`src/rtl/uart_tx_gen.sv`:
```
// UART transmitter with a one-word holding register.
// Sends START (0), DATA_W data bits LSB first, optional parity, then one or two
// STOP bits (1). Each bit lasts CLKS_PER_BIT enabled clock cycles.
//
// Ports:
//   clk       sole clock, rising edge
//   rst_n     synchronous active-low reset
//   enable    global advance; low freezes all state and forces ready low
//   isStart   word valid; a transfer happens when isStart and ready are both high
//   data      word to send, LSB first
//   parMode   parity: 00 none, 01 even, 10 odd, 11 mark
//   twoStop   0 one stop bit, 1 two stop bits
//   tx        serial line, idle high
//   ready     enable and holding register empty (combinational)
//   busy      frame on the line or word pending
//   isFinish  one-cycle pulse when the final stop bit completes
module uart_tx_gen #(
  parameter int unsigned DATA_W       = 8,
  parameter int unsigned CLKS_PER_BIT = 16
) (
  input  logic              clk,
  input  logic              rst_n,
  input  logic              enable,
  input  logic              isStart,
  input  logic [DATA_W-1:0] data,
  input  logic [1:0]        parMode,
  input  logic              twoStop,
  output logic              tx,
  output logic              ready,
  output logic              busy,
  output logic              isFinish
);

  localparam int unsigned BitW  = $clog2(DATA_W);
  localparam int unsigned BaudW = $clog2(CLKS_PER_BIT);
  localparam logic [BaudW-1:0] BaudLast = BaudW'(CLKS_PER_BIT - 1);
  localparam logic [BitW-1:0]  BitLast  = BitW'(DATA_W - 1);

  typedef enum logic [2:0] {StIdle, StStart, StData, StParity, StStop} state_e;

  state_e              state_q;
  logic [BaudW-1:0]    baud_q;
  logic [BitW-1:0]     bit_q;
  logic [DATA_W-1:0]   shift_q;
  logic                par_en_q;
  logic                par_bit_q;
  logic                two_q;
  logic                tx_q;
  logic                fin_q;
  logic                hold_valid_q;
  logic [DATA_W-1:0]   hold_data_q;
  logic [1:0]          hold_mode_q;
  logic                hold_two_q;

  logic                xfer;
  logic                bit_end;
  logic                last_stop;
  logic [DATA_W-1:0]   ld_data;
  logic [1:0]          ld_mode;
  logic                ld_two;

  function automatic logic parity_of(input logic [DATA_W-1:0] d, input logic [1:0] m);
    logic p;
    case (m)
      2'b01:   p = ^d;
      2'b10:   p = ~(^d);
      default: p = 1'b1;  // mark; unused when parity is off
    endcase
    return p;
  endfunction

  assign ready   = enable & ~hold_valid_q;
  assign busy    = (state_q != StIdle) | hold_valid_q;
  assign tx      = tx_q;
  assign isFinish = fin_q;

  assign xfer      = isStart & ready;
  assign bit_end   = (baud_q == BaudLast);
  assign last_stop = (state_q == StStop) && bit_end && (!two_q || (bit_q == BitW'(1)));

  // A pending word always takes precedence over the live inputs when a frame is
  // (re)started; in IDLE the holding register is empty so the inputs are used.
  assign ld_data = hold_valid_q ? hold_data_q : data;
  assign ld_mode = hold_valid_q ? hold_mode_q : parMode;
  assign ld_two  = hold_valid_q ? hold_two_q  : twoStop;

  always_ff @(posedge clk) begin
    if (!rst_n) begin
      state_q      <= StIdle;
      baud_q       <= '0;
      bit_q        <= '0;
      shift_q      <= '0;
      par_en_q     <= 1'b0;
      par_bit_q    <= 1'b0;
      two_q        <= 1'b0;
      tx_q         <= 1'b1;
      fin_q        <= 1'b0;
      hold_valid_q <= 1'b0;
      hold_data_q  <= '0;
      hold_mode_q  <= '0;
      hold_two_q   <= 1'b0;
    end else begin
      fin_q <= 1'b0;
      if (enable) begin
        // Words arriving mid-frame park in the holding register, except on the
        // final stop edge, where an arriving word starts the next frame directly.
        if (xfer && (state_q != StIdle) && !last_stop) begin
          hold_valid_q <= 1'b1;
          hold_data_q  <= data;
          hold_mode_q  <= parMode;
          hold_two_q   <= twoStop;
        end

        if (state_q != StIdle) begin
          baud_q <= bit_end ? '0 : baud_q + 1'b1;
        end

        unique case (state_q)
          StIdle: begin
            if (xfer) begin
              shift_q   <= ld_data;
              par_en_q  <= (ld_mode != 2'b00);
              par_bit_q <= parity_of(ld_data, ld_mode);
              two_q     <= ld_two;
              state_q   <= StStart;
              tx_q      <= 1'b0;
              baud_q    <= '0;
            end
          end
          StStart: begin
            if (bit_end) begin
              state_q <= StData;
              tx_q    <= shift_q[0];
              shift_q <= shift_q >> 1;
              bit_q   <= '0;
            end
          end
          StData: begin
            if (bit_end) begin
              if (bit_q == BitLast) begin
                bit_q <= '0;
                if (par_en_q) begin
                  state_q <= StParity;
                  tx_q    <= par_bit_q;
                end else begin
                  state_q <= StStop;
                  tx_q    <= 1'b1;
                end
              end else begin
                tx_q    <= shift_q[0];
                shift_q <= shift_q >> 1;
                bit_q   <= bit_q + 1'b1;
              end
            end
          end
          StParity: begin
            if (bit_end) begin
              state_q <= StStop;
              tx_q    <= 1'b1;
              bit_q   <= '0;
            end
          end
          StStop: begin
            if (bit_end) begin
              if (!last_stop) begin
                bit_q <= BitW'(1);
              end else begin
                fin_q <= 1'b1;
                bit_q <= '0;
                if (hold_valid_q || xfer) begin
                  shift_q      <= ld_data;
                  par_en_q     <= (ld_mode != 2'b00);
                  par_bit_q    <= parity_of(ld_data, ld_mode);
                  two_q        <= ld_two;
                  hold_valid_q <= 1'b0;
                  state_q      <= StStart;
                  tx_q         <= 1'b0;
                end else begin
                  state_q <= StIdle;
                  tx_q    <= 1'b1;
                end
              end
            end
          end
          default: begin
            state_q <= StIdle;
            tx_q    <= 1'b1;
          end
        endcase
      end
    end
  end

endmodule

```
`config.mk`:
```
export PLATFORM = asap7
export DESIGN_NAME = uart_tx_gen
export DESIGN_NICKNAME = d
export VERILOG_FILES = /design/src/rtl/uart_tx_gen.sv
export SDC_FILE = /design/constraint.sdc
export NUM_CORES = 1
export LEC_CHECK = 0
export ABC_AREA = 1
export BUFFER_PORTS_ARGS = -buffer_cell BUFx2_ASAP7_75t_R
export CORE_UTILIZATION = 30
export CORNER = WC
export DETAILED_ROUTE_END_ITERATION = 10
export GPL_TIMING_DRIVEN = 0
export MAX_ROUTING_LAYER = M5
export PLACE_DENSITY_LB_ADDON = 0.1
export SYNTH_ARGS = -nofsm -noshare
export SYNTH_HDL_FRONTEND = slang
export SYNTH_SLANG_ARGS = --single-unit
```
`constraint.sdc`:
```
# times in ps, capacitances in fF
create_clock -name clk -period 780 [get_ports clk]
set_input_delay 39 -clock clk [delete_from_list [all_inputs] [get_ports clk]]
set_output_delay 39 -clock clk [all_outputs]
set_load 2 [all_outputs]
```
`asap7_excerpts/config.mk`:
```
# Some lines of asap7/config.mk
# The design's config.mk overrides what is set with ?=.
export DONT_USE_CELLS          = *x1p*_ASAP7* *xp*_ASAP7*
export DONT_USE_CELLS          += SDF* ICG*
export IO_PLACER_H             ?= M4
export IO_PLACER_V             ?= M5
export PLACE_DENSITY ?= 0.60
export MIN_ROUTING_LAYER       ?= M2
export MIN_CLK_ROUTING_LAYER   ?= M4
export MAX_ROUTING_LAYER       ?= M7
```
`asap7_excerpts/tech.lef`:
```
# Some lines of asap7/lef/asap7_tech_1x_201209.lef
LAYER M1
  TYPE ROUTING ;
  DIRECTION VERTICAL ;
  PITCH 0.036 ;
  WIDTH 0.018 ;
END M1
LAYER M2
  TYPE ROUTING ;
  DIRECTION HORIZONTAL ;
  WIDTH 0.018 ;
  PITCH 0.045 0.036 ;
END M2
LAYER M3
  TYPE ROUTING ;
  DIRECTION VERTICAL ;
  PITCH 0.036 ;
  WIDTH 0.018 ;
END M3
LAYER M4
  TYPE ROUTING ;
  DIRECTION HORIZONTAL ;
  PITCH 0.048 ;
  WIDTH 0.024 ;
END M4
LAYER M5
  TYPE ROUTING ;
  DIRECTION VERTICAL ;
  PITCH 0.048 ;
  WIDTH 0.024 ;
END M5
LAYER M6
  TYPE ROUTING ;
  DIRECTION HORIZONTAL ;
  PITCH 0.064 ;
  WIDTH 0.032 ;
END M6
LAYER M7
  TYPE ROUTING ;
  DIRECTION VERTICAL ;
  PITCH 0.064 ;
  WIDTH 0.032 ;
  TYPE ROUTING ;
  DIRECTION VERTICAL ;
END M7
# Some lines of asap7/lef/asap7sc7p5t_28_R_1x_220121a.lef
SITE asap7sc7p5t
  CLASS CORE ;
  SIZE 0.054 BY 0.270 ;
END asap7sc7p5t
```
`asap7_excerpts/setRC.tcl`:
```
# Some lines of asap7/setRC.tcl
# Resistance in kohm and capacitance in fF, per um of wire. Final timing uses extracted values instead.
set_layer_rc -layer M2 -resistance 4.62311E-02 -capacitance 1.84542E-01
set_layer_rc -layer M3 -resistance 3.63251E-02 -capacitance 1.53955E-01
set_layer_rc -layer M4 -resistance 2.03083E-02 -capacitance 1.89434E-01
set_layer_rc -layer M5 -resistance 1.93005E-02 -capacitance 1.71593E-01
set_layer_rc -layer M6 -resistance 1.18619E-02 -capacitance 1.76146E-01
set_layer_rc -layer M7 -resistance 1.25311E-02 -capacitance 1.47030E-01
set_wire_rc -signal -resistance 3.23151E-02 -capacitance 1.73323E-01
set_wire_rc -clock -resistance 5.13971E-02 -capacitance 1.44549E-01
```
`asap7_excerpts/cells.lib`:
```
/* Parts of the Liberty data used for synthesis and timing (excerpt, values as in the source).
   Cells: for some kinds of gate, the type with the most instances after synthesis (run 1). It also
   covers part of the worst setup path after layout (run 1). Some of that path's arcs have their
   delay table, with only the index points near the path's slews and loads. Of an arc's conditions,
   only those that set its delay on the path are kept. The other tables are samples, cut to their
   first index points. Units and nominal conditions, the same in each file, are given once. Other
   cells, attributes and tables are omitted. */
/* asap7/lib/NLDM/asap7sc7p5t_AO_RVT_SS_nldm_211120.lib.gz */
library (asap7sc7p5t_AO_RVT_SS_nldm_211120) {
  delay_model : table_lookup;
  capacitive_load_unit (1,ff);
  leakage_power_unit : "1pW";
  time_unit : "1ps";
  voltage_unit : "1V";
  input_threshold_pct_fall : 50;
  input_threshold_pct_rise : 50;
  nom_temperature : 100;
  nom_voltage : 0.63;
  output_threshold_pct_fall : 50;
  output_threshold_pct_rise : 50;
  slew_lower_threshold_pct_fall : 10;
  slew_lower_threshold_pct_rise : 10;
  slew_upper_threshold_pct_fall : 90;
  slew_upper_threshold_pct_rise : 90;
  operating_conditions (PVT_0P63V_100C) {
    process : 1;
    temperature : 100;
    voltage : 0.63;
  }
  lu_table_template (delay_template_7x7_x1) {
    variable_1 : input_net_transition;
    variable_2 : total_output_net_capacitance;
  }
  cell (AO21x1_ASAP7_75t_R) {
    area : 0.08748;
    leakage_power () {
      value : 1595.57;
    }
    pin (Y) {
      direction : output;
      function : "(A1 * A2) + (B)";
    }
    pin (A1) {
      direction : input;
      capacitance : 0.514506;
    }
    pin (A2) {
      direction : input;
      capacitance : 0.528252;
    }
    pin (B) {
      direction : input;
      capacitance : 0.529141;
    }
  }
  cell (AOI21x1_ASAP7_75t_R) {
    area : 0.11664;
    pin (Y) {
      direction : output;
      function : "(!A1 * !B) + (!A2 * !B)";
      timing () {
        related_pin : "A2";
        timing_sense : negative_unate;
        timing_type : combinational;
        cell_rise (delay_template_7x7_x1) {
          index_1 ("10, 20, 40");
          index_2 ("0.36, 0.72");
          values ( \
            "13.9075, 16.2542", \
            "16.424, 18.8221", \
            "19.9613, 22.8421" \
          );
        }
      }
    }
    pin (A1) {
      direction : input;
      capacitance : 1.02945;
    }
    pin (A2) {
      direction : input;
      capacitance : 0.885352;
    }
    pin (B) {
      direction : input;
      capacitance : 1.06635;
    }
  }
}
/* asap7/lib/NLDM/asap7sc7p5t_INVBUF_RVT_SS_nldm_220122.lib.gz */
library (asap7sc7p5t_INVBUF_RVT_SS_nldm_211120) {
  lu_table_template (delay_template_7x7_x1) {
    variable_1 : input_net_transition;
    variable_2 : total_output_net_capacitance;
  }
  cell (INVx4_ASAP7_75t_R) {
    area : 0.08748;
    pin (Y) {
      direction : output;
      function : "!A";
      timing () {
        related_pin : "A";
        timing_sense : negative_unate;
        timing_type : combinational;
        cell_rise (delay_template_7x7_x1) {
          index_1 ("20, 40, 80");
          index_2 ("2.88, 5.76");
          values ( \
            "14.5135, 19.4828", \
            "19.2144, 26.0585", \
            "25.3503, 34.9555" \
          );
        }
      }
    }
    pin (A) {
      direction : input;
      capacitance : 2.17094;
    }
  }
}
/* asap7/lib/NLDM/asap7sc7p5t_OA_RVT_SS_nldm_211120.lib.gz */
library (asap7sc7p5t_OA_RVT_SS_nldm_211120) {
  lu_table_template (delay_template_7x7_x1) {
    variable_1 : input_net_transition;
    variable_2 : total_output_net_capacitance;
  }
  cell (OA21x2_ASAP7_75t_R) {
    area : 0.10206;
    pin (Y) {
      direction : output;
      function : "(A1 * B) + (A2 * B)";
      timing () {
        related_pin : "B";
        timing_sense : positive_unate;
        timing_type : combinational;
        when : "(A1 * !A2)";
        cell_rise (delay_template_7x7_x1) {
          index_1 ("10, 20, 40, 80");
          index_2 ("1.44, 2.88");
          values ( \
            "32.7354, 38.5181", \
            "35.238, 41.0318", \
            "40.1875, 45.9779", \
            "48.4416, 54.4008" \
          );
        }
      }
    }
    pin (A1) {
      direction : input;
      capacitance : 0.513005;
    }
    pin (A2) {
      direction : input;
      capacitance : 0.542924;
    }
    pin (B) {
      direction : input;
      capacitance : 0.531608;
    }
  }
}
/* asap7/lib/NLDM/asap7sc7p5t_SEQ_RVT_SS_nldm_220123.lib */
library (asap7sc7p5t_SEQ_RVT_SS_nldm_220123) {
  power_lut_template (passive_power_template_7x1) {
    variable_1 : input_transition_time;
  }
  cell (DFFHQNx1_ASAP7_75t_R) {
    area : 0.2916;
    leakage_power () {
      value : 3148.24;
    }
    pin (QN) {
      direction : output;
      function : "IQN";
    }
    pin (CLK) {
      direction : input;
      capacitance : 0.446638;
      internal_power () {
        when : "(!D * !QN)";
        fall_power (passive_power_template_7x1) {
          index_1 ("5, 10, 20");
          values ( \
            "0.451302, 0.449199, 0.445102" \
          );
        }
      }
    }
    pin (D) {
      direction : input;
      capacitance : 0.524726;
    }
    ff (IQN,IQNN) {
      clocked_on : "CLK";
      next_state : "!D";
    }
  }
}
/* asap7/lib/NLDM/asap7sc7p5t_SIMPLE_RVT_SS_nldm_211120.lib.gz */
library (asap7sc7p5t_SIMPLE_RVT_SS_nldm_211120) {
  lu_table_template (delay_template_7x7_x1) {
    variable_1 : input_net_transition;
    variable_2 : total_output_net_capacitance;
  }
  power_lut_template (power_template_7x7_x1) {
    variable_1 : input_transition_time;
    variable_2 : total_output_net_capacitance;
  }
  cell (AND2x4_ASAP7_75t_R) {
    area : 0.1458;
    pin (Y) {
      direction : output;
      function : "(A * B)";
      timing () {
        related_pin : "B";
        timing_sense : positive_unate;
        timing_type : combinational;
        cell_fall (delay_template_7x7_x1) {
          index_1 ("5, 10, 20");
          index_2 ("2.88, 5.76, 11.52");
          values ( \
            "27.274, 31.8126, 39.748", \
            "28.8199, 33.4569, 41.3343", \
            "32.4194, 37.0414, 44.9391" \
          );
        }
      }
    }
    pin (A) {
      direction : input;
      capacitance : 0.952813;
    }
    pin (B) {
      direction : input;
      capacitance : 0.914873;
    }
  }
  cell (NAND2x2_ASAP7_75t_R) {
    area : 0.1458;
    pin (Y) {
      direction : output;
      function : "(!A) + (!B)";
      timing () {
        related_pin : "B";
        timing_sense : negative_unate;
        timing_type : combinational;
        cell_rise (delay_template_7x7_x1) {
          index_1 ("20, 40, 80");
          index_2 ("1.44, 2.88, 5.76");
          values ( \
            "17.7064, 22.496, 32.0957", \
            "23.2688, 29.5775, 39.4848", \
            "31.0298, 39.5017, 52.8463" \
          );
        }
      }
    }
    pin (A) {
      direction : input;
      capacitance : 1.79122;
    }
    pin (B) {
      direction : input;
      capacitance : 1.91095;
    }
  }
  cell (NOR2x1_ASAP7_75t_R) {
    area : 0.08748;
    leakage_power () {
      value : 1352.53;
    }
    pin (Y) {
      direction : output;
      function : "(!A * !B)";
      internal_power () {
        related_pin : "B";
        rise_power (power_template_7x7_x1) {
          index_1 ("5, 10, 20");
          index_2 ("0.72, 1.44");
          values ( \
            "0.179063, 0.181669", \
            "0.174262, 0.177388", \
            "0.170389, 0.172932" \
          );
        }
      }
    }
    pin (A) {
      direction : input;
      capacitance : 0.940205;
    }
    pin (B) {
      direction : input;
      capacitance : 0.955654;
    }
  }
  cell (NOR2x2_ASAP7_75t_R) {
    area : 0.1458;
    pin (Y) {
      direction : output;
      function : "(!A * !B)";
      timing () {
        related_pin : "B";
        timing_sense : negative_unate;
        timing_type : combinational;
        cell_fall (delay_template_7x7_x1) {
          index_1 ("40, 80");
          index_2 ("5.76, 11.52");
          values ( \
            "34.0992, 48.1849", \
            "46.5631, 63.4651" \
          );
        }
      }
    }
    pin (A) {
      direction : input;
      capacitance : 1.81013;
    }
    pin (B) {
      direction : input;
      capacitance : 1.92722;
    }
  }
}
```
Use of the excerpt's cells after synthesis (run 1)
- cells by type (cell ; number ; total area (um^2)):
    DFFHQNx1 ; 35 ; 10.206
    NOR2x1 ; 31 ; 2.712
    AO21x1 ; 28 ; 2.449
    AOI21x1 ; 19 ; 2.216
    OA21x2 ; 13 ; 1.327
    NAND2x2 ; 6 ; 0.875
    NOR2x2 ; 6 ; 0.875
    AND2x4 ; 2 ; 0.292
    INVx4 ; 1 ; 0.087
    types not in the excerpt (23) ; 120 ; 11.460
    total ; 261 ; 32.499

Cell delays on the worst setup path of the routed design (run 1)
With extracted wires. A load is pins plus wire; the timer also models wire resistance, so a delay can differ from the table's value at that load.
- kind: flip-flop to flip-flop
- clock arrival at the launching flip-flop: 78.3 ps
- arc by arc (cell ; pins ; edges ; input wire delay (ps) ; input transition (ps) ; fanout ; output load (fF) ; arc delay (ps)):
    DFFHQNx1 ; CLK -> QN ; rise -> fall ; 0.0 ; 51.4 ; 4 ; 4.40 ; 115.5
    NAND2x2 ; B -> Y ; fall -> rise ; 0.3 ; 72.1 ; 4 ; 5.11 ; 47.0
    NOR2x2 ; B -> Y ; rise -> fall ; 0.8 ; 57.3 ; 5 ; 6.12 ; 40.0
    INVx4 ; A -> Y ; fall -> rise ; 0.9 ; 44.8 ; 2 ; 2.46 ; 18.9
    NAND2x2 ; B -> Y ; rise -> fall ; 0.2 ; 21.6 ; 3 ; 2.40 ; 16.6
    AND2x4 ; B -> Y ; fall -> fall ; 0.2 ; 18.4 ; 3 ; 2.98 ; 32.0
    AOI21x1 ; B -> Y ; fall -> rise ; 0.3 ; 15.4 ; 4 ; 6.41 ; 54.3
    NAND2x2 ; A -> Y ; rise -> fall ; 0.7 ; 103.7 ; 7 ; 8.67 ; 47.7
    BUFx12f ; A -> Y ; fall -> fall ; 2.2 ; 62.0 ; 10 ; 7.82 ; 42.3
    AOI21x1 ; A2 -> Y ; fall -> rise ; 1.6 ; 17.7 ; 1 ; 0.60 ; 17.4
    OA21x2 ; B -> Y ; rise -> rise ; 0.0 ; 24.5 ; 1 ; 0.65 ; 33.1
- arrival: 550.4 ps
- data required time: 840.3 ps
- setup slack: 289.9 ps

==> results_dict.tcl, run 1 <==
set metrics [dict create \
    seqPwrFrac_pct 29.9 \
    core_sq_um 106 \
    comb_power_share_pct 58.6 \
    slew_violations 0 \
    cts_inserted_buffers 5 \
    cts.clk_slew.worst_paths_ps 51 \
    initial_core_util_pct 30.6 \
    p_sw_share_pct 42.1 \
    row_count 38 \
    drtPass1Iterations 3 \
    final_common_cell "DFFHQNx1" \
    io_pins 19 \
    ctsResizeCount 0 \
    viasPerCell 5.69 \
    syn_area_sq_um 32.5 \
    via_count 2071 \
    routabilityCongestion 0.544 \
    required_ps 840 \
    synth_seq_cells 35 \
    path_class "flip-flop to flip-flop" \
    synthXorXnorAreaFrac_pct 3.95 \
    dieHeight_um 12.4 \
    cp-start-kind "flip-flop" \
    insertedDiodeCount 0 \
    grt_pass1_wl_um 959 \
    fin_area_sq_um 36.8 \
    die_w_um 12.4 \
    finalCritPeriodShare_pct 62.8 \
    p_leak_nw 443 \
    synth-compound-area-share_pct 26.1 \
    ant_nets 0 \
    max-slew-margin-rel_pct 67.5 \
    fin_setup_tns_ps 0 \
    synthArstFlopShare_pct 0 \
    min_period_ps 490 \
    final_cell_mix "DFFHQNx1, BUFx2, NOR2x1" \
    p_sw_w 0.0000926 \
    ctsHtreeMaxLevel 2 \
    ys_warn_count 1 \
    synth_comb_area_leader "simple AND/OR/NAND/NOR gates" \
    track_usage_pct 6.56 \
    cp_data_arrival_time_ps 550 \
    outcome "complete, no violations" \
    fin_util_pct 34.6 \
    syn-num-nets 276 \
    cts_sinks 35 \
    holdCritPathClass "primary input to flip-flop" \
    power.share.clock_pct 11.5 \
    ir_drop_mv 1.54 \
    drc 0 \
    overflow 0 \
    power.internal_w 0.000127 \
    fin_skew_ps 7.04 \
    wl_per_cell_um 1.58 \
    drive_gt1_share_pct 36.1 \
    power_density_mw_per_mm2 5980 \
    total_power_w 0.000220 \
    setup_viol 0 \
    synthSimpleGateAreaFrac_pct 29.9 \
    fmax_mhz 2040 \
    rsz0062_at_grt "false" \
    yosysSeqAreaShare_pct 31.4 \
    drv_cap 0 \
    worstPathMaxFanout 10 \
    fp.dieArea_sq_um 154 \
    hpwl_um 445 \
    place_inst 353 \
    fin_nets 302 \
    synthFlopType "DFFHQNx1" \
    drt_iter0_drc 18 \
    clkLatencyLatePin_ps 78 \
    root_buffer "BUFx2" \
    grt_pass1_vias 1972 \
    grt_max_degree 11 \
    clockBufferDepth 2 \
    fin_cells 364 \
    synth-adder-area-share_pct 0 \
    hold_viol 0 \
    drt_wl_total_um 575 \
    worst_slew_pin_slew_ps 104 \
    io_buffers 16 \
    synth.distinct_cells 32 \
    placed_area_sq_um 35.9 \
    synth.avg_cell_area_sq_um 0.125 \
    area_growth_pct 13.3 \
    end_kind "flip-flop" \
    cts_tree "built" \
    netlist_instances 261 \
]
[cell usage after synthesis (2+ instances only)]
| master | n | area [sq um] |
|---|---|---|
| AND2x2 | 20 | 1.75 |
| AND2x4 | 2 | 0.292 |
| AND3x1 | 2 | 0.175 |
| AND3x2 | 2 | 0.204 |
| AO21x1 | 28 | 2.45 |
| AOI21x1 | 19 | 2.22 |
| BUFx12f | 2 | 0.525 |
| BUFx2 | 6 | 0.437 |
| BUFx6f | 4 | 0.583 |
| DFFHQNx1 | 35 | 10.2 |
| INVx1 | 24 | 1.05 |
| NAND2x1 | 22 | 1.92 |
| NAND2x2 | 6 | 0.875 |
| NAND3x1 | 2 | 0.321 |
| NOR2x1 | 31 | 2.71 |
| NOR2x2 | 6 | 0.875 |
| OA211x2 | 3 | 0.350 |
| OA21x2 | 13 | 1.33 |
| OAI21x1 | 14 | 1.63 |
| OR3x1 | 2 | 0.175 |
| XOR2x2 | 7 | 1.12 |
[final timing paths]
| path | endpoint | slack, ps | start | cells past startpoint |
|---|---|---|---|---|
| worst max-delay path | shift_q[6]$_SDFFE_PN0P_ | 290 | state_q[1]$_SDFFE_PN0P_ | 10 |
| worst min-delay path | hold_data_q[6]$_SDFFE_PN0P_ | 13 | data[6] | 3 |
| worst max register to register | shift_q[6]$_SDFFE_PN0P_ | 290 | state_q[1]$_SDFFE_PN0P_ | 10 |
| worst min register to register | tx$_SDFFE_PN1P_ | 76 | tx$_SDFFE_PN1P_ | 1 |
[power groups by stage]
stage                     Sequential, W  Combinational [W]   Clock, W
after detailed placement      0.0000680           0.000130          0
after floorplan               0.0000673           0.000115          0
after global routing          0.0000667           0.000137  0.0000276
final                         0.0000659           0.000129  0.0000252
after CTS                     0.0000661           0.000131  0.0000264
after global placement        0.0000681           0.000130          0
[kinds of logic after synthesis]
group | count (synthesis)
AO/OA/AOI/OAI | 80
XOR/XNOR | 8
buffers and inverters | 39
flip-flops | 35
AND/OR/NAND/NOR | 99
[critical path, cell delays in order (launching register included)]
cell,delay [ps]
DFFHQNx1,116
NAND2x2,47
NOR2x2,40
INVx4,19
NAND2x2,17
AND2x4,32
AOI21x1,54
NAND2x2,48
BUFx12f,42
AOI21x1,17
OA21x2,33
[stage by stage]
| stage | setup WS (ps) | hold WS (ps) |
|---|---|---|
| after floorplan | 334 | 65.4 |
| final | 290 | 13.0 |
| after global routing | 270 | 4.60 |
| after detailed placement | 295 | 70.8 |
| after global placement | 295 | 69.2 |
| after CTS | 289 | 0.269 |
[state kept, by name, summed over array words and instances, names as in the netlist]
register,cells
hold_mode_q,2
bit_q,3
par_en_q,1
isFinish,1
state_q,3
two_q,1
hold_data_q,8
tx,1
hold_valid_q,1
baud_q,4
hold_two_q,1
shift_q,8
par_bit_q,1
[routing by layer]
layer	wire length, um	vias to the layer above	track usage, %
M6	0	0	-
M2	264	1109	12.1
M1	-	896	-
M3	269	54	9.39
M4	22	12	1.26
M7	0	-	-
M5	18	0	1.91
[layout make-up]
class / count / area (sq um)
inverters: 27 / 1.27
fillers: 522 / 69.6
plain buffers: 12 / 1.55
clock buffers: 8 / 0.714
multi-input cells: 187 / 19.5
well taps: 76 / 2.22
flip-flops and latches: 35 / 10.2
repair buffers: 19 / 1.39
[timing repair]
action                    in CTS  in global routing
setup buffers                  0                  0
hold buffers                   2                  1
hold endpoints to repair       2                  2
No activity file was read; power rests on OpenSTA's default activity.
==> inputs of run 2 (changes only) <==
==> constraint.sdc (replaced) <==
# times in ps, capacitances in fF
create_clock -name clk -period 420 [get_ports clk]
set_input_delay 21 -clock clk [delete_from_list [all_inputs] [get_ports clk]]
set_output_delay 21 -clock clk [all_outputs]
set_load 2 [all_outputs]
==> results_dict.tcl, run 2 (same netlist as run 1, synthesis figures left out) <==
set metrics [dict create \
    p_leak_nw 535 \
    die_w_um 12.4 \
    hp-start "enable" \
    final_common_cell "BUFx2" \
    drive_gt1_share_pct 46.7 \
    fin_setup_tns_ps -83.6 \
    clkLatencyLatePin_ps 79 \
    p_sw_w 0.000187 \
    wl_m2_um 296 \
    reg.largest.list "hold_data_q: 8 flops, shift_q: 8 flops, baud_q: 4 flops" \
    fin_skew_ps 6.88 \
    track_usage_pct 6.99 \
    insertedDiodeCount 0 \
    viasPerCell 5.52 \
    max-slew-margin-rel_pct 70.5 \
    seqPwrFrac_pct 26.4 \
    dieHeight_um 12.4 \
    wl_m4_um 14 \
    layout_setup_ws_ps -7.93 \
    min_path_cells 4 \
    routabilityCongestion 0.540 \
    outcome "complete, but fails checks" \
    fin_nets 344 \
    root_buffer "BUFx2" \
    drv_cap 0 \
    min_to "hold_valid_q$_SDFFE_PN0P_" \
    grt_max_degree 11 \
    cts_sinks 35 \
    rsz0062_at_grt "true" \
    io_buffers 16 \
    reg2reg_depth 9 \
    grt_pass1_vias 2158 \
    fmax_mhz 2340 \
    wl_per_cell_um 1.52 \
    cts_inserted_buffers 5 \
    required_ps 482 \
    clockBufferDepth 2 \
    cts_tree "built" \
    comb_power_share_pct 63.1 \
    path_class "flip-flop to flip-flop" \
    area_growth_pct 25.8 \
    slew_violations 0 \
    multiInputGateArea_sq_um 19.9 \
    end_kind "flip-flop" \
    initial_core_util_pct 30.6 \
    cp_data_arrival_time_ps 490 \
    fin_util_pct 38.4 \
    drt_wl_total_um 619 \
    p_sw_share_pct 40.8 \
    core_sq_um 106 \
    setup_viol 17 \
    io_pins 19 \
    worst_slew_pin_slew_ps 94.5 \
    row_count 38 \
    ctsHtreeMaxLevel 2 \
    power.share.clock_pct 10.5 \
    holdCritPathClass "primary input to flip-flop" \
    grt_pass1_wl_mm 1.03 \
    r2r_slack_ps -8 \
    top_layer "M5" \
    fp.dieArea_sq_um 154 \
    overflow 0 \
    final_cell_mix "BUFx2, DFFHQNx1, NOR2x1, AO21x1, NAND2x1" \
    power_density_mw_per_mm2 11200 \
    drc 0 \
    worstReg2RegEnd "shift_q[4]$_SDFFE_PN0P_" \
    ant_nets 0 \
    power.internal_w 0.000270 \
    hpwl_um 445 \
    ir_drop_mv 3.35 \
    hold_viol 0 \
    drt_iter0_drc 14 \
    n_fill_cell 564 \
    regArea_sq_um 10.2 \
    worstPathMaxFanout 5 \
    cp-start-kind "flip-flop" \
    violations "setup timing" \
    r2r-start "state_q[2]$_SDFFE_PN0P_" \
    via_count 2241 \
    cts.clk_slew.worst_paths_ps 53 \
    min_period_ps 428 \
    finalCritPeriodShare_pct 102 \
    wl_m3_um 290 \
    drtPass1Iterations 2 \
]
==> run 2: worst max path at each step <==
stage	start	endpoint	slack, ps
2_1_floorplan	state_q[1]$_SDFFE_PN0P_	shift_q[6]$_SDFFE_PN0P_	-25
3_3_place_gp	state_q[1]$_SDFFE_PN0P_	shift_q[6]$_SDFFE_PN0P_	-64
3_5_place_dp	state_q[1]$_SDFFE_PN0P_	shift_q[6]$_SDFFE_PN0P_	-65
4_1_cts	state_q[1]$_SDFFE_PN0P_	shift_q[3]$_SDFFE_PN0P_	-14
5_1_grt	state_q[1]$_SDFFE_PN0P_	shift_q[6]$_SDFFE_PN0P_	-22
6_report	state_q[2]$_SDFFE_PN0P_	shift_q[4]$_SDFFE_PN0P_	-8
==> run 2: metrics by stage <==
step	cells	power [W]	hold slack (ps)	cell area, sq um	setup WS, ps
2_1_floorplan	261	0.000340	47.4	32.5	-24.8
3_5_place_dp	353	0.000368	50.8	35.9	-65.3
5_1_grt	406	0.000478	6.37	40.9	-22.1
3_3_place_gp	353	0.000369	51.1	35.9	-63.9
4_1_cts	394	0.000453	5.44	39.8	-14.4
6_report	406	0.000457	9.82	40.9	-7.93
==> run 2: critical path: stages (launching register included) <==
cell      delay [ps]
DFFHQNx1         113
BUFx2             46
AND3x4            49
NAND2x1           25
AO21x1            30
AND2x2            33
NAND2x2           23
BUFx6f            38
AOI21x1           17
OA21x2            36
==> run 2: timing repair <==
action,CTS,global route
setup buffers,17,12
endpoints found under the setup margin,26,25
cloned,2,0
pin swaps,6,7
gates resized for setup,19,4
hold buffers,14,0
hold endpoints to repair,16,0
==> run 2: layout make-up <==
cell class,count,share of cell area [%]
Multi-Input combinational cell,187,48.7
Sequential cell,35,25.0
Tap cell,76,5.42
Clock buffer,8,1.75
Buffer,12,3.99
Timing Repair Buffer,61,11.9
Inverter,27,3.28
==> run 2: power groups by stage <==
| stage | Sequential, W | Clock [W] | Combinational (W) |
|---|---|---|---|
| 2_1_floorplan | 0.000125 | 0 | 0.000215 |
| 3_3_place_gp | 0.000126 | 0 | 0.000242 |
| 3_5_place_dp | 0.000126 | 0 | 0.000242 |
| 4_1_cts | 0.000121 | 0.0000492 | 0.000283 |
| 5_1_grt | 0.000122 | 0.0000514 | 0.000305 |
| 6_report | 0.000121 | 0.0000478 | 0.000288 |
==> run 2: routing by layer <==
layer | global-route usage, % | vias up
M7 | - | -
M6 | - | 0
M5 | 1.91 | 0
M4 | 1.24 | 13
M3 | 10.2 | 40
M2 | 12.9 | 1208
M1 | - | 980
==> inputs of run 3 (changes only) <==
--- a/config.mk
+++ b/config.mk
@@ -7,6 +7,8 @@
 export LEC_CHECK = 0
 export ABC_AREA = 1
 export BUFFER_PORTS_ARGS = -buffer_cell BUFx2_ASAP7_75t_R
+export CELL_PAD_IN_SITES_DETAIL_PLACEMENT = 1
+export CELL_PAD_IN_SITES_GLOBAL_PLACEMENT = 1
 export CORE_UTILIZATION = 30
 export CORNER = WC
 export DETAILED_ROUTE_END_ITERATION = 10
==> results_dict.tcl, run 3 (same netlist as run 1, synthesis figures left out) <==
set metrics [dict create \
    path_class "flip-flop to flip-flop" \
    worstPathMaxFanout 4 \
    cp_data_arrival_time_ps 500 \
    violations "setup timing" \
    ant_nets 0 \
    critPathLaunch "state_q[1]$_SDFFE_PN0P_" \
    grt_pass1_vias 2319 \
    drtPass1Iterations 2 \
    fin_cells 404 \
    fin_skew_ps 6.85 \
    slew_violations 0 \
    viasPerCell 5.62 \
    final_common_cell "BUFx2" \
    wl_per_cell_um 1.65 \
    cts.clk_slew.worst_paths_ps 53 \
    clkLatencyLatePin_ps 80 \
    holdCritPathClass "primary input to flip-flop" \
    r2r_slack_ps -15 \
    dieHeight_um 12.4 \
    cts_sinks 35 \
    ctsHtreeMaxLevel 2 \
    p_leak_nw 520 \
    ir_drop_mv 2.64 \
    layout_setup_ws_ps -14.7 \
    cp_slowest_cell "DFFHQNx1" \
    reg.largest.list "hold_data_q: 8 flops, shift_q: 8 flops, baud_q: 4 flops" \
    grt_max_degree 11 \
    track_usage_pct 7.60 \
    drc 0 \
    initial_core_util_pct 30.6 \
    overflow 0 \
    fin_nets 342 \
    n_fill_cell 674 \
    clockBufferDepth 2 \
    drt_wl_total_um 667 \
    grt_pass1_wl_mm 1.11 \
    fmax_mhz 2300 \
    reg2reg_depth 12 \
    drv_cap 0 \
    core_sq_um 106 \
    insertedDiodeCount 0 \
    outcome "complete, but fails checks" \
    end_kind "flip-flop" \
    required_ps 485 \
    power.internal_w 0.000271 \
    max-slew-margin-rel_pct 70.0 \
    io_buffers 16 \
    hold_viol 0 \
    setup_viol 23 \
    fp.dieArea_sq_um 154 \
    io_pins 19 \
    drive_gt1_share_pct 47.0 \
    cp-start-kind "flip-flop" \
    power_density_mw_per_mm2 11400 \
    finalCritPeriodShare_pct 104 \
    worstReg2RegEnd "state_q[2]$_SDFFE_PN0P_" \
    worst_slew_pin_slew_ps 96.2 \
    area_growth_pct 25.0 \
    die_w_um 12.4 \
    row_count 38 \
    hold_ws_ps 10.7 \
    min_period_ps 435 \
    critPathMaxStageDelay_ps 117 \
    cts_tree "built" \
    p_sw_w 0.000192 \
    cts_inserted_buffers 5 \
    comb_power_share_pct 63.8 \
    final_cell_mix "BUFx2, DFFHQNx1, NOR2x1" \
    path_cells "NAND2x2 -> NOR2x2 -> INVx4 -> NAND2x2 -> AND2x4 -> AOI21x1 -> BUFx3 -> NAND2x2 -> NOR2x2 -> INVx2 -> NAND2x1 -> AOI21x1" \
    place_inst 353 \
    power.share.clock_pct 9.8 \
    hpwl_um 473 \
    routabilityCongestion 0.517 \
    p_sw_share_pct 41.5 \
    root_buffer "BUFx2" \
    cpMostUsedCell "NAND2x2" \
    rsz0062_at_grt "true" \
    drt_iter0_drc 20 \
    critPathCapture "state_q[2]$_SDFFE_PN0P_" \
    via_count 2270 \
    seqPwrFrac_pct 26.3 \
    r2r-start "state_q[1]$_SDFFE_PN0P_" \
]
run 3: worst max-delay path: cells and delay by family (launching register included):
| family | cells | cell delay, ps |
|---|---|---|
| AND/OR/NAND/NOR | 7 | 183 |
| buffers and inverters | 3 | 75 |
| flip-flops | 1 | 117 |
| AO/OA/AOI/OAI | 2 | 41 |
run 3: layout make-up:
cell class | count | area [sq um] | share of cell area [%]
inverters | 27 | 1.34 | 3.30
well taps | 76 | 2.22 | 5.45
multi-input cells | 187 | 19.9 | 49.1
clock buffers | 8 | 0.671 | 1.65
repair buffers | 59 | 4.64 | 11.4
flip-flops and latches | 35 | 10.2 | 25.1
plain buffers | 12 | 1.62 | 3.98
run 3: power by group through the flow:
stage	clock, W	combinational [W]	sequential (W)
2_1_floorplan	0	0.000215	0.000125
4_1_cts	0.0000471	0.000287	0.000122
3_5_place_dp	0	0.000244	0.000127
5_1_grt	0.0000500	0.000313	0.000124
6_report	0.0000455	0.000296	0.000122
3_3_place_gp	0	0.000243	0.000127
run 3: per-layer routing:
metal | part of all wire (%) | global-route usage [%] | routed length, um | up-vias
M7 | 0 | - | 0 | -
M3 | 47 | 11.5 | 315 | 32
M6 | 0 | - | 0 | 0
M2 | 47 | 13.4 | 313 | 1245
M1 | - | - | - | 975
M5 | 2.5 | 1.69 | 17 | 0
M4 | 3.1 | 1.87 | 21 | 18
run 3: worst min path at each step:
| stage | start | endpoint | slack, ps | depth (start not counted) |
|---|---|---|---|---|
| floorplan | enable | hold_valid_q$_SDFFE_PN0P_ | 47 | 2 |
| global placement | enable | hold_valid_q$_SDFFE_PN0P_ | 52 | 2 |
| detailed placement | enable | hold_valid_q$_SDFFE_PN0P_ | 53 | 2 |
| CTS | enable | hold_valid_q$_SDFFE_PN0P_ | 8 | 4 |
| global route | enable | hold_valid_q$_SDFFE_PN0P_ | 6 | 4 |
| finish | enable | hold_valid_q$_SDFFE_PN0P_ | 11 | 4 |
run 3: per-stage QoR:
step / worst slack (ps) / util [%] / power [W] / setup TNS (ps) / instance area (sq um)
after floorplan: -24.8 / - / 0.000340 / -94.6 / 32.5
after global placement: -63.2 / 33.8 / 0.000370 / -941 / 35.9
after detailed placement: -64.3 / 33.8 / 0.000370 / -933 / 35.9
after CTS: -21.0 / 37.6 / 0.000456 / -322 / 40.0
after global routing: -32.6 / 38.2 / 0.000486 / -603 / 40.6
final: -14.7 / 38.2 / 0.000463 / -208 / 40.6
run 3: timing repair:
item,CTS,global route
gates resized for setup,15,8
hold buffers,14,0
cloned,1,1
hold endpoints to repair,17,0
endpoints found under the setup margin,25,27
pin swaps,8,8
setup buffers,24,3
